[src/rtl/mem_port_arbiter.sv]
// Two-requester (I/D) arbiter for one shared memory port, with a registered request output,
// starvation guard for I, and an in-order read-ID FIFO that steers responses back.
module mem_port_arbiter #(
   parameter int unsigned AW              = 32,
   parameter int unsigned DW              = 32,
   parameter int unsigned MAX_OUTSTANDING = 4,
   parameter int unsigned STARVE_LIMIT    = 4
) (
   input  logic          clk,
   input  logic          reset,

   input  logic          i_req_valid,
   input  logic [AW-1:0] i_req_addr,
   input  logic [3:0]    i_req_do_read,
   output logic          i_req_ack,
   output logic          i_rsp_valid,
   output logic [DW-1:0] i_rsp_data,

   input  logic          d_req_valid,
   input  logic [AW-1:0] d_req_addr,
   input  logic [DW-1:0] d_req_data,
   input  logic [3:0]    d_req_do_read,
   input  logic [3:0]    d_req_do_write,
   output logic          d_req_ack,
   output logic          d_rsp_valid,
   output logic [DW-1:0] d_rsp_data,

   output logic          m_req_valid,
   output logic [AW-1:0] m_req_addr,
   output logic [DW-1:0] m_req_data,
   output logic [3:0]    m_req_do_read,
   output logic [3:0]    m_req_do_write,
   input  logic          m_req_ready,
   input  logic          m_rsp_valid,
   input  logic [DW-1:0] m_rsp_data,

   output logic          err_unexpected_rsp
);

   localparam int unsigned PW = $clog2(MAX_OUTSTANDING);
   localparam int unsigned CW = PW + 1;
   localparam int unsigned SW = $clog2(STARVE_LIMIT + 1);

   typedef enum logic {
      SRC_I = 1'b0,
      SRC_D = 1'b1
   } src_t;

   // Output register
   logic          out_valid;
   logic [AW-1:0] out_addr;
   logic [DW-1:0] out_data;
   logic [3:0]    out_rd;
   logic [3:0]    out_wr;

   // Read-ID FIFO
   src_t          fifo_mem [MAX_OUTSTANDING];
   logic [PW-1:0] wr_ptr;
   logic [PW-1:0] rd_ptr;
   logic [CW-1:0] fifo_cnt;

   logic [SW-1:0] starve_cnt;
   logic          err_q;

   logic          capture_ok;
   logic          rsp_pop;
   logic          fifo_full;
   logic          i_is_read;
   logic          d_is_read;
   logic          i_elig;
   logic          d_elig;
   logic          i_grant;
   logic          d_grant;
   logic          enq;
   src_t          enq_src;
   src_t          head_src;

   assign rsp_pop    = m_rsp_valid && (fifo_cnt != '0);
   // A response popping this cycle frees a slot for a read granted in the same cycle.
   assign fifo_full  = (fifo_cnt == CW'(MAX_OUTSTANDING)) && !rsp_pop;
   assign i_is_read  = |i_req_do_read;
   assign d_is_read  = |d_req_do_read;
   assign i_elig     = i_req_valid && !(i_is_read && fifo_full);
   assign d_elig     = d_req_valid && !(d_is_read && fifo_full);
   assign capture_ok = reset && (!out_valid || m_req_ready);

   always_comb begin
      i_grant = 1'b0;
      d_grant = 1'b0;
      if (capture_ok) begin
         if (i_elig && d_elig && (starve_cnt == SW'(STARVE_LIMIT))) begin
            i_grant = 1'b1;
         end else if (d_elig) begin
            d_grant = 1'b1;
         end else if (i_elig) begin
            i_grant = 1'b1;
         end
      end
   end

   assign enq     = (i_grant && i_is_read) || (d_grant && d_is_read);
   assign enq_src = d_grant ? SRC_D : SRC_I;

   always_ff @(posedge clk or negedge reset) begin
      if (!reset) begin
         out_valid <= 1'b0;
         out_addr  <= '0;
         out_data  <= '0;
         out_rd    <= '0;
         out_wr    <= '0;
      end else if (i_grant) begin
         out_valid <= 1'b1;
         out_addr  <= i_req_addr;
         out_data  <= '0;
         out_rd    <= i_req_do_read;
         out_wr    <= '0;
      end else if (d_grant) begin
         out_valid <= 1'b1;
         out_addr  <= d_req_addr;
         out_data  <= d_req_data;
         out_rd    <= d_req_do_read;
         out_wr    <= d_req_do_write;
      end else if (out_valid && m_req_ready) begin
         out_valid <= 1'b0;
      end
   end

   always_ff @(posedge clk or negedge reset) begin
      if (!reset) begin
         for (int unsigned k = 0; k < MAX_OUTSTANDING; k++) begin
            fifo_mem[k] <= SRC_I;
         end
         wr_ptr   <= '0;
         rd_ptr   <= '0;
         fifo_cnt <= '0;
      end else begin
         if (enq) begin
            fifo_mem[wr_ptr] <= enq_src;
            wr_ptr           <= wr_ptr + PW'(1);
         end
         if (rsp_pop) begin
            rd_ptr <= rd_ptr + PW'(1);
         end
         case ({enq, rsp_pop})
            2'b10:   fifo_cnt <= fifo_cnt + CW'(1);
            2'b01:   fifo_cnt <= fifo_cnt - CW'(1);
            default: fifo_cnt <= fifo_cnt;
         endcase
      end
   end

   always_ff @(posedge clk or negedge reset) begin
      if (!reset) begin
         starve_cnt <= '0;
      end else if (!i_req_valid || i_grant) begin
         starve_cnt <= '0;
      end else if (d_grant && (starve_cnt != SW'(STARVE_LIMIT))) begin
         starve_cnt <= starve_cnt + SW'(1);
      end
   end

   always_ff @(posedge clk or negedge reset) begin
      if (!reset) begin
         err_q <= 1'b0;
      end else if (m_rsp_valid && (fifo_cnt == '0)) begin
         err_q <= 1'b1;
      end
   end

   assign head_src = fifo_mem[rd_ptr];

   assign i_req_ack   = i_grant;
   assign d_req_ack   = d_grant;
   assign i_rsp_valid = rsp_pop && (head_src == SRC_I);
   assign d_rsp_valid = rsp_pop && (head_src == SRC_D);
   assign i_rsp_data  = i_rsp_valid ? m_rsp_data : '0;
   assign d_rsp_data  = d_rsp_valid ? m_rsp_data : '0;

   assign m_req_valid    = out_valid;
   assign m_req_addr     = out_addr;
   assign m_req_data     = out_data;
   assign m_req_do_read  = out_rd;
   assign m_req_do_write = out_wr;

   assign err_unexpected_rsp = err_q;

endmodule

[config.mk]
export PLATFORM = asap7
export DESIGN_NAME = mem_port_arbiter
export DESIGN_NICKNAME = d
export VERILOG_FILES = /design/src/rtl/mem_port_arbiter.sv
export SDC_FILE = /design/constraint.sdc
export NUM_CORES = 1
export LEC_CHECK = 0
export BUFFER_PORTS_ARGS = -buffer_cell BUFx2_ASAP7_75t_R
export CAP_MARGIN = 20
export CORE_AREA = 1 1 16.4 18.1
export CORNER = WC
export CTS_CLUSTER_DIAMETER = 15
export CTS_CLUSTER_SIZE = 20
export DETAILED_ROUTE_END_ITERATION = 16
export DIE_AREA = 0 0 17.4 19.1
export SYNTH_ARGS = -nofsm -noshare
export SYNTH_HDL_FRONTEND = slang
export SYNTH_SLANG_ARGS = --single-unit
[constraint.sdc]
# times in ps, capacitances in fF
create_clock -name clk -period 845 [get_ports clk]
set_clock_uncertainty 10 [all_clocks]
set_input_delay 253.5 -clock clk [delete_from_list [all_inputs] [get_ports clk]]
set_output_delay 253.5 -clock clk [all_outputs]
set_load 10 [all_outputs]
[asap7_excerpts/config.mk]
# From asap7/config.mk (excerpt)
# The design's config.mk overrides what is set with ?=.
export DONT_USE_CELLS          = *x1p*_ASAP7* *xp*_ASAP7*
export DONT_USE_CELLS          += SDF* ICG*
export IO_PLACER_H             ?= M4
export IO_PLACER_V             ?= M5
export PLACE_DENSITY ?= 0.60
export MIN_ROUTING_LAYER       ?= M2
export MIN_CLK_ROUTING_LAYER   ?= M4
export MAX_ROUTING_LAYER       ?= M7
[asap7_excerpts/tech.lef]
# From asap7/lef/asap7_tech_1x_201209.lef (excerpt)
LAYER M1
  TYPE ROUTING ;
  DIRECTION VERTICAL ;
  PITCH 0.036 ;
  WIDTH 0.018 ;
END M1
LAYER M2
  TYPE ROUTING ;
  DIRECTION HORIZONTAL ;
  WIDTH 0.018 ;
  PITCH 0.045 0.036 ;
END M2
LAYER M3
  TYPE ROUTING ;
  DIRECTION VERTICAL ;
  PITCH 0.036 ;
  WIDTH 0.018 ;
END M3
LAYER M4
  TYPE ROUTING ;
  DIRECTION HORIZONTAL ;
  PITCH 0.048 ;
  WIDTH 0.024 ;
END M4
LAYER M5
  TYPE ROUTING ;
  DIRECTION VERTICAL ;
  PITCH 0.048 ;
  WIDTH 0.024 ;
END M5
LAYER M6
  TYPE ROUTING ;
  DIRECTION HORIZONTAL ;
  PITCH 0.064 ;
  WIDTH 0.032 ;
END M6
LAYER M7
  TYPE ROUTING ;
  DIRECTION VERTICAL ;
  PITCH 0.064 ;
  WIDTH 0.032 ;
  TYPE ROUTING ;
  DIRECTION VERTICAL ;
END M7
# From asap7/lef/asap7sc7p5t_28_R_1x_220121a.lef (excerpt)
SITE asap7sc7p5t
  CLASS CORE ;
  SIZE 0.054 BY 0.270 ;
END asap7sc7p5t
[asap7_excerpts/setRC.tcl]
# From asap7/setRC.tcl (excerpt)
# kohm/um and fF/um, for estimates until the routed wires are extracted.
set_layer_rc -layer M2 -resistance 4.62311E-02 -capacitance 1.84542E-01
set_layer_rc -layer M3 -resistance 3.63251E-02 -capacitance 1.53955E-01
set_layer_rc -layer M4 -resistance 2.03083E-02 -capacitance 1.89434E-01
set_layer_rc -layer M5 -resistance 1.93005E-02 -capacitance 1.71593E-01
set_layer_rc -layer M6 -resistance 1.18619E-02 -capacitance 1.76146E-01
set_layer_rc -layer M7 -resistance 1.25311E-02 -capacitance 1.47030E-01
set_wire_rc -signal -resistance 3.23151E-02 -capacitance 1.73323E-01
set_wire_rc -clock -resistance 5.13971E-02 -capacitance 1.44549E-01
[asap7_excerpts/cells.lib]
/* Parts of the Liberty data used for synthesis and timing (excerpt, values as in the source).
   Cells: for some kinds of gate, the type with the most total area after synthesis. It also covers
   part of the worst setup path after layout. Delay tables are given for some arcs of that path, cut
   to the rows and columns near its slews and loads. Of an arc's conditions, only those that set its
   delay on the path are kept. All files have the units and conditions of the first. Other cells,
   attributes and tables are omitted. */
/* asap7/lib/NLDM/asap7sc7p5t_AO_RVT_SS_nldm_211120.lib.gz */
library (asap7sc7p5t_AO_RVT_SS_nldm_211120) {
  delay_model : table_lookup;
  capacitive_load_unit (1,ff);
  leakage_power_unit : "1pW";
  time_unit : "1ps";
  voltage_unit : "1V";
  nom_temperature : 100;
  nom_voltage : 0.63;
  operating_conditions (PVT_0P63V_100C) {
    process : 1;
    temperature : 100;
    voltage : 0.63;
  }
  lu_table_template (delay_template_7x7_x1) {
    variable_1 : input_net_transition;
    variable_2 : total_output_net_capacitance;
  }
  cell (AO21x1_ASAP7_75t_R) {
    area : 0.08748;
    leakage_power () {
      value : 1595.57;
    }
    pin (Y) {
      direction : output;
      function : "(A1 * A2) + (B)";
    }
    pin (A1) {
      direction : input;
      capacitance : 0.514506;
    }
    pin (A2) {
      direction : input;
      capacitance : 0.528252;
    }
    pin (B) {
      direction : input;
      capacitance : 0.529141;
    }
  }
  cell (AO21x2_ASAP7_75t_R) {
    area : 0.10206;
    pin (Y) {
      direction : output;
      function : "(A1 * A2) + (B)";
      timing () {
        related_pin : "B";
        timing_sense : positive_unate;
        timing_type : combinational;
        when : "(!A1 * A2)";
        cell_fall (delay_template_7x7_x1) {
          index_1 ("10, 20");
          index_2 ("1.44, 2.88, 5.76");
          values ( \
            "39.7375, 45.0613, 53.7826", \
            "42.0918, 47.4237, 56.1538" \
          );
        }
      }
    }
    pin (A1) {
      direction : input;
      capacitance : 0.514953;
    }
    pin (A2) {
      direction : input;
      capacitance : 0.529686;
    }
    pin (B) {
      direction : input;
      capacitance : 0.530288;
    }
  }
}
/* asap7/lib/NLDM/asap7sc7p5t_INVBUF_RVT_SS_nldm_220122.lib.gz */
library (asap7sc7p5t_INVBUF_RVT_SS_nldm_211120) {
  lu_table_template (delay_template_7x7_x1) {
    variable_1 : input_net_transition;
    variable_2 : total_output_net_capacitance;
  }
  cell (BUFx2_ASAP7_75t_R) {
    area : 0.0729;
    pin (Y) {
      direction : output;
      function : "A";
      timing () {
        related_pin : "A";
        timing_sense : positive_unate;
        timing_type : combinational;
        cell_fall (delay_template_7x7_x1) {
          index_1 ("5, 10, 20");
          index_2 ("1.44, 2.88, 5.76, 11.52");
          values ( \
            "27.6902, 32.3373, 40.2369, 54.6986", \
            "29.3422, 33.9744, 41.8852, 56.3616", \
            "32.9584, 37.607, 45.5072, 60.0092" \
          );
        }
      }
    }
    pin (A) {
      direction : input;
      capacitance : 0.5065;
    }
  }
  cell (INVx1_ASAP7_75t_R) {
    area : 0.04374;
    leakage_power () {
      value : 707.158;
    }
    pin (Y) {
      direction : output;
      function : "!A";
    }
    pin (A) {
      direction : input;
      capacitance : 0.578766;
    }
  }
  cell (INVx3_ASAP7_75t_R) {
    area : 0.0729;
    pin (Y) {
      direction : output;
      function : "!A";
      timing () {
        related_pin : "A";
        timing_sense : negative_unate;
        timing_type : combinational;
        cell_rise (delay_template_7x7_x1) {
          index_1 ("20, 40");
          index_2 ("1.44, 2.88, 5.76");
          values ( \
            "12.6526, 16.4988, 22.6516", \
            "16.6741, 22.0196, 30.0672" \
          );
        }
      }
    }
    pin (A) {
      direction : input;
      capacitance : 1.64217;
    }
  }
}
/* asap7/lib/NLDM/asap7sc7p5t_SEQ_RVT_SS_nldm_220123.lib */
library (asap7sc7p5t_SEQ_RVT_SS_nldm_220123) {
  cell (DFFASRHQNx1_ASAP7_75t_R) {
    area : 0.37908;
    leakage_power () {
      value : 4004.39;
    }
    pin (QN) {
      direction : output;
      function : "IQN";
    }
    pin (CLK) {
      direction : input;
      capacitance : 0.433982;
    }
    pin (D) {
      direction : input;
      capacitance : 0.527811;
    }
    pin (RESETN) {
      direction : input;
      capacitance : 0.704025;
    }
    pin (SETN) {
      direction : input;
      capacitance : 1.02641;
    }
    ff (IQN,IQNN) {
      clear : "!SETN";
      clocked_on : "CLK";
      next_state : "!D";
      preset : "!RESETN";
    }
  }
}
/* asap7/lib/NLDM/asap7sc7p5t_SIMPLE_RVT_SS_nldm_211120.lib.gz */
library (asap7sc7p5t_SIMPLE_RVT_SS_nldm_211120) {
  lu_table_template (delay_template_7x7_x1) {
    variable_1 : input_net_transition;
    variable_2 : total_output_net_capacitance;
  }
  cell (AND2x2_ASAP7_75t_R) {
    area : 0.08748;
    leakage_power () {
      value : 2258.46;
    }
    pin (Y) {
      direction : output;
      function : "(A * B)";
    }
    pin (A) {
      direction : input;
      capacitance : 0.447496;
    }
    pin (B) {
      direction : input;
      capacitance : 0.490388;
    }
  }
  cell (AND3x1_ASAP7_75t_R) {
    area : 0.08748;
    pin (Y) {
      direction : output;
      function : "(A * B * C)";
      timing () {
        related_pin : "C";
        timing_sense : positive_unate;
        timing_type : combinational;
        cell_fall (delay_template_7x7_x1) {
          index_1 ("10, 20, 40, 80");
          index_2 ("0.72, 1.44");
          values ( \
            "23.9155, 27.985", \
            "27.5578, 31.6213", \
            "34.0864, 38.1808", \
            "43.0254, 47.39" \
          );
        }
      }
    }
    pin (A) {
      direction : input;
      capacitance : 0.548668;
    }
    pin (B) {
      direction : input;
      capacitance : 0.511133;
    }
    pin (C) {
      direction : input;
      capacitance : 0.510343;
    }
  }
  cell (NOR2x2_ASAP7_75t_R) {
    area : 0.1458;
    pin (Y) {
      direction : output;
      function : "(!A * !B)";
      timing () {
        related_pin : "A";
        timing_sense : negative_unate;
        timing_type : combinational;
        cell_fall (delay_template_7x7_x1) {
          index_1 ("10, 20, 40");
          index_2 ("1.44, 2.88");
          values ( \
            "13.6307, 17.3218", \
            "17.3394, 21.0261", \
            "23.4837, 28.217" \
          );
        }
      }
    }
    pin (A) {
      direction : input;
      capacitance : 1.81013;
    }
    pin (B) {
      direction : input;
      capacitance : 1.92722;
    }
  }
  cell (OR4x1_ASAP7_75t_R) {
    area : 0.10206;
    pin (Y) {
      direction : output;
      function : "(A) + (B) + (C) + (D)";
      timing () {
        related_pin : "D";
        timing_sense : positive_unate;
        timing_type : combinational;
        cell_fall (delay_template_7x7_x1) {
          index_1 ("10, 20, 40");
          index_2 ("0.72, 1.44, 2.88");
          values ( \
            "57.9101, 64.2198, 74.318", \
            "59.705, 66.0229, 76.118", \
            "62.8918, 69.2171, 79.3043" \
          );
        }
      }
    }
    pin (A) {
      direction : input;
      capacitance : 0.553988;
    }
    pin (B) {
      direction : input;
      capacitance : 0.50988;
    }
    pin (C) {
      direction : input;
      capacitance : 0.505853;
    }
    pin (D) {
      direction : input;
      capacitance : 0.524946;
    }
  }
}
=== Word-level counts from Yosys, hierarchy flattened ===
Index checks and enable logic that the tools add are counted.

* Logic and storage cells: 93
* Flip-flop bits (word level): 88

* Muxes and demuxes: 30
* Equal/unequal tests: 5
* Bitwise logic cells: 3
* Add/subtract/negate cells: 5
* Order comparisons: 3
* Reductions and logical operators: 33

{| class="wikitable"
|+ Operator list
! cell !! number
|-
| $mux 32 || 6
|-
| $logic_and 1x1->1 || 17
|-
| $mux 4 || 4
|-
| $mux 1 || 14
|-
| $reduce_or 4->1 || 2
|-
| $add 3x1->3 const B || 2
|-
| $eq 3x3->1 const B || 2
|-
| $ge 3x3->1 const B || 2
|-
| $mux 3 || 2
|-
| $not 2->3 || 2
|-
| $pmux 3 s2 || 1
|-
| $reduce_bool 2->1 || 3
|-
| $reduce_bool 3->1 || 2
|-
| $logic_not 1->1 || 5
|-
| $add 2x1->2 const B || 2
|-
| $bwmux 4 || 1
|-
| $logic_not 3->1 || 1
|-
| $logic_or 1x1->1 || 3
|-
| $lt 3x1->1 const B || 1
|-
| $ne 3x3->1 const B || 1
|-
| $sub 3x1->3 const B || 1
|-
| $bmux 1 s2 || 1
|-
| $demux 1 s2 || 1
|-
| $eq 2x1->1 const B || 1
|-
| 2 further kinds || 2
|}

=== Logic depth before layout (Yosys ltp) ===
* Depth in word-level cells: 15
* Mapped depth: 10
* Mapped depth without buffers: 8

=== Worst setup path after synthesis ===
Ideal clock, no wire load.

* Path kind: input port to output port
* From: input i_req_do_read[3]
* To: output d_req_ack
* Stages on the path: 7
* Arrival: 552.1 ps
* Path buffers: 1
* Slack: 29.4 ps
* Cells stage by stage: OR4x1 > AND3x1 > OR2x2 > AO21x2 > INVx3 > NOR2x2 > BUFx3

* Longest elaborated chain between the ends: 8

{| class="wikitable"
|+ RTL lines
! item !! RTL line !! text
|-
| start: declaration || 14 || <nowiki>input logic [3:0] i_req_do_read,</nowiki>
|-
| $reduce_or 4->1 || 81 || <nowiki>assign i_is_read = |i_req_do_read;</nowiki>
|-
| $logic_and 1x1->1 || 83 || <nowiki>assign i_elig = i_req_valid && !(i_is_read && fifo_full);</nowiki>
|-
| $logic_not 1->1 || 83 ||
|-
| $logic_and 1x1->1 || 83 ||
|-
| $logic_and 1x1->1 (2 in series) || 91 || <nowiki>if (i_elig && d_elig && (starve_cnt == SW'(STARVE_LIMIT))) begin</nowiki>
|-
| $mux 1 || 91 ||
|-
| $mux 1 || 90 || <nowiki>if (capture_ok) begin</nowiki>
|-
| end: declaration || 24 || <nowiki>output logic d_req_ack,</nowiki>
|}

No other way between the ends.

=== Worst setup path after layout ===
Ends and elaborated chain as after synthesis.

=== Cells and area after synthesis, for the excerpt's cell types ===
{| class="wikitable"
|+ Cells by type
! cell type !! number !! total area (µm²)
|-
| DFFASRHQNx1 || 88 || 33.359
|-
| AND2x2 || 106 || 9.273
|-
| AO21x1 || 74 || 6.474
|-
| INVx1 || 92 || 4.024
|-
| AND3x1 || 37 || 3.237
|-
| BUFx2 || 34 || 2.479
|-
| NOR2x2 || 2 || 0.292
|-
| OR4x1 || 2 || 0.204
|-
| AO21x2 || 1 || 0.102
|-
| INVx3 || 1 || 0.073
|-
| types not in the excerpt (23) || 107 || 12.218
|-
| all cells || 544 || 71.734
|}

=== Slew, load and delay along the final worst setup path ===
Loads are pin plus wire capacitance. Wire resistance can move a delay away from a plain table lookup.

* Path kind: input port to output port
* Input arrival: 253.5 ps

{| class="wikitable"
|+ Arcs
! cell type !! arc !! edges !! wire delay to the input (ps) !! input slew (ps) !! fanout !! load capacitance (fF) !! cell delay (ps) !! output arrival (ps)
|-
| BUFx2 || A -> Y || fall -> fall || 0.0 || 0.1 || 2 || 1.14 || 25.1 || 278.6
|-
| OR4x1 || D -> Y || fall -> fall || 0.1 || 13.3 || 2 || 1.73 || 66.7 || 345.4
|-
| AND3x1 || C -> Y || fall -> fall || 0.2 || 33.4 || 2 || 1.20 || 34.6 || 380.3
|-
| OR2x2 || B -> Y || fall -> fall || 0.1 || 18.0 || 2 || 1.11 || 37.0 || 417.4
|-
| AO21x2 || B -> Y || fall -> fall || 0.1 || 15.7 || 2 || 2.19 || 43.8 || 461.2
|-
| INVx3 || A -> Y || fall -> rise || 0.1 || 21.8 || 4 || 4.36 || 19.7 || 481.0
|-
| NOR2x2 || A -> Y || rise -> fall || 1.4 || 27.4 || 2 || 1.17 || 18.8 || 501.3
|-
| BUFx2 || A -> Y || fall -> fall || 0.1 || 17.1 || 1 || 10.21 || 55.0 || 556.4
|}

* Arrival: 557.4 ps
* Data required time: 581.5 ps
* Slack: 24.1 ps

==> flow_summary.ini <==
[sta]
period_share = 0.971
fin_tns_setup_ps = 0
hold_viol = 0
setup_violations = 0
slew_headroom = 0.255
fin_crit_ps = 821
setup_ws_ps = 24.1
fmax_mhz = 1220
rsz0062_at_grt = false
slew_violations = 0
worst_pin_slew_ps = 239

[clocking]
insertion_delay_ps = 95
cts_setup_buffers = 0
numCtsBuffers = 9
cts_tree = done
cts_buffer_depth = 2
numClockSinks = 88
cts_hold_buf = 0
clk_pin_slew_ps = 41
root_buffer = BUFx4
cts-resized-gates = 0
htreeDepth = 3

[finish]
drive_gt1_frac = 0.506
fin_util = 0.382
multiInputGateArea_um2 = 31.0
nets = 1047
diodes = 0
fin_area_um2 = 99.7
area_delta_synth_final_pct = 39.0
fill_cells = 1384
final-seq-area_um2 = 33.4

[power_and_ir_drop]
power_frac_seq = 0.249
ir_worst_vdd_uv = 1430
p_leak_nw = 1050
swShare = 0.527
clockPowerShare = 0.113
switchingPower_w = 0.000262
p_comb_frac = 0.638
intPower_w = 0.000234
power_density_nw_per_um2 = 4990

[yosys]
yosysSeqAreaShare = 0.465
ys_ff_latch = 88
synth_area_leader_cell = DFFASRHQNx1
ys.flop_type = DFFASRHQNx1
avgSynthCellArea_um2 = 0.132
postSynthCellCount = 544
synthArstFlopShare = 1.00
ys_warn_count = 1
synth.area.top_cells = DFFASRHQNx1 (47%), AND2x2 (13%), AO21x1 (9.0%)
synthesis.area_um2 = 71.7
yosysMostFrequentCell = AND2x2
synthDominantCellAreaShare = 0.465
ys_top_cells_by_count = AND2x2 (106), INVx1 (92), DFFASRHQNx1 (88), AO21x1 (74), AND3x1 (37)
yosysUniqueCellTypes = 33

[route]
drt_iter0_markers = 171
drtPass1Iterations = 3
drc_errors = 0
vias = 6302
wire_per_inst_um = 1.96
ant_nets = 0
viasPerCell = 6.11
wl_um = 2030

[floorplan]
die_y_um = 19.1
dieArea_um2 = 332
pin_count = 288
die_w_um = 17.4
rows = 63
core_um2 = 261
start_util = 0.275

[worst_setup_path]
worstPathRequired_ps = 582
worstSetupPathType = in -> out
startpoint_type = input pin
ff2ff_setup_slack_ps = 254
end_kind = output pin
crit_fanout = 4
arrival_ps = 557

[run]
maxCapViolCount = 0

[placement]
place_congestion = 0.550
placed_area_um2 = 98.1
hpwl_um = 1530
post-place-ws_ps = 23.0
placement.io_buffers = 287

[grt]
grt_max_degree = 47
grt_first_pass_wirelength_um = 3050
overflow = 0
grt_pass1_vias = 5873
grt_use_total = 0.0717

[run_status]
status = finished, final reports clean

[min_path]
min-delay-path-class = reg -> reg
power by group through the flow:
| stage | Sequential, W | Clock (W) | Combinational, W |
|---|---|---|---|
| final | 0.000124 | 0.0000564 | 0.000317 |
| after global routing | 0.000125 | 0.0000613 | 0.000327 |
| after CTS | 0.000124 | 0.0000588 | 0.000319 |
| after detailed placement | 0.000126 | 0 | 0.000318 |
| after global placement | 0.000126 | 0 | 0.000317 |
| after floorplan | 0.000124 | 0 | 0.000260 |
sequential cells by signal (all words and copies together) (netlist names):
register and count:
err_unexpected_rsp 1, fifo_cnt 3, fifo_mem 4, m_req_addr 32, m_req_data 32, m_req_do_read 4, m_req_do_write 4, m_req_valid 1
rd_ptr 2, starve_cnt 3, wr_ptr 2
critical path: stages:
cell	delay [ps]
BUFx2	25
OR4x1	67
AND3x1	35
OR2x2	37
AO21x2	44
INVx3	20
NOR2x2	19
BUFx2	55
cell usage in the layout (no fill, tap or decap):
| master | netlist | final |
|---|---|---|
| BUFx2 | 34 | 293 |
| AND2x2 | 106 | 106 |
| INVx1 | 92 | 92 |
| DFFASRHQNx1 | 88 | 88 |
| TIEHIx1 | 1 | 88 |
| AO21x1 | 74 | 74 |
| AND3x1 | 37 | 37 |
| AO32x1 | 31 | 31 |
| NAND2x1 | 12 | 12 |
| BUFx4 | 0 | 10 |
| OA211x2 | 9 | 9 |
| XNOR2x2 | 8 | 8 |
| AOI21x1 | 5 | 5 |
| NOR2x1 | 4 | 4 |
| OA21x2 | 4 | 4 |
| INVx3 | 1 | 4 |
| OR3x1 | 4 | 4 |
| AND4x1 | 4 | 4 |
| BUFx3 | 4 | 4 |
| AND2x4 | 3 | 3 |
| OR2x2 | 3 | 3 |
| OAI21x1 | 3 | 3 |
| NOR2x2 | 2 | 2 |
| OR4x1 | 2 | 2 |
| AND4x2 | 2 | 2 |
| OR4x2 | 2 | 2 |
| BUFx6f | 2 | 2 |
| AOI211x1 | 1 | 1 |
| NAND3x1 | 1 | 1 |
| AO21x2 | 1 | 1 |
| OA22x2 | 1 | 1 |
| OR5x1 | 1 | 1 |
| AOI221x1 | 1 | 1 |
| INVx5 | 0 | 1 |
| INVx6 | 0 | 1 |
| INVx4 | 0 | 1 |
| BUFx8 | 0 | 1 |
path summary, 6_finish.rpt:
check,endpoint,cells past startpoint,startpoint
min reg2reg,err_unexpected_rsp,1,err_unexpected_rsp
max,d_req_ack,8,i_req_do_read[3]
min in group asynchronous,m_req_data[26],2,reset
max reg2reg,m_req_addr[0],8,fifo_cnt[0]
max in group asynchronous,m_req_addr[6],3,reset
min,err_unexpected_rsp,1,err_unexpected_rsp
stage by stage:
stage | hold slack [ps] | total power (W) | std cells
CTS | 71.8 | 0.000501 | 1032
detailed placement | 72.6 | 0.000444 | 1016
global placement | 71.0 | 0.000444 | 1016
global route | 74.9 | 0.000513 | 1032
finish | 70.3 | 0.000497 | 1032
floorplan | 67.9 | 0.000383 | 631
metal layers:
layer,share of wire,up-vias,wire length [µm],global-route usage
M7,0,-,0,0
M6,0,0,0,0
M5,0.095,0,193,0.0403
M4,0.11,205,216,0.0308
M3,0.43,487,878,0.129
M2,0.36,3214,736,0.156
M1,-,2396,-,-
area by class of cell:
class / count / area share
clock buffers: 10 / 0.0110
clock inverters: 6 / 0.00526
inverters: 93 / 0.0411
multi-input cells: 321 / 0.311
flip-flops and latches: 88 / 0.335
well taps: 126 / 0.0369
tie cells: 88 / 0.0386
repair buffers: 300 / 0.222
cells by family after synthesis:
family,share of synthesized area
xor gates and xnor gates,0.0179
other,0.000610
and+or+nand+nor,0.232
buffers and inverters,0.102
DFF,0.465
AOI/OAI and AO/OA,0.183
(Power assumes the default switching activity.)
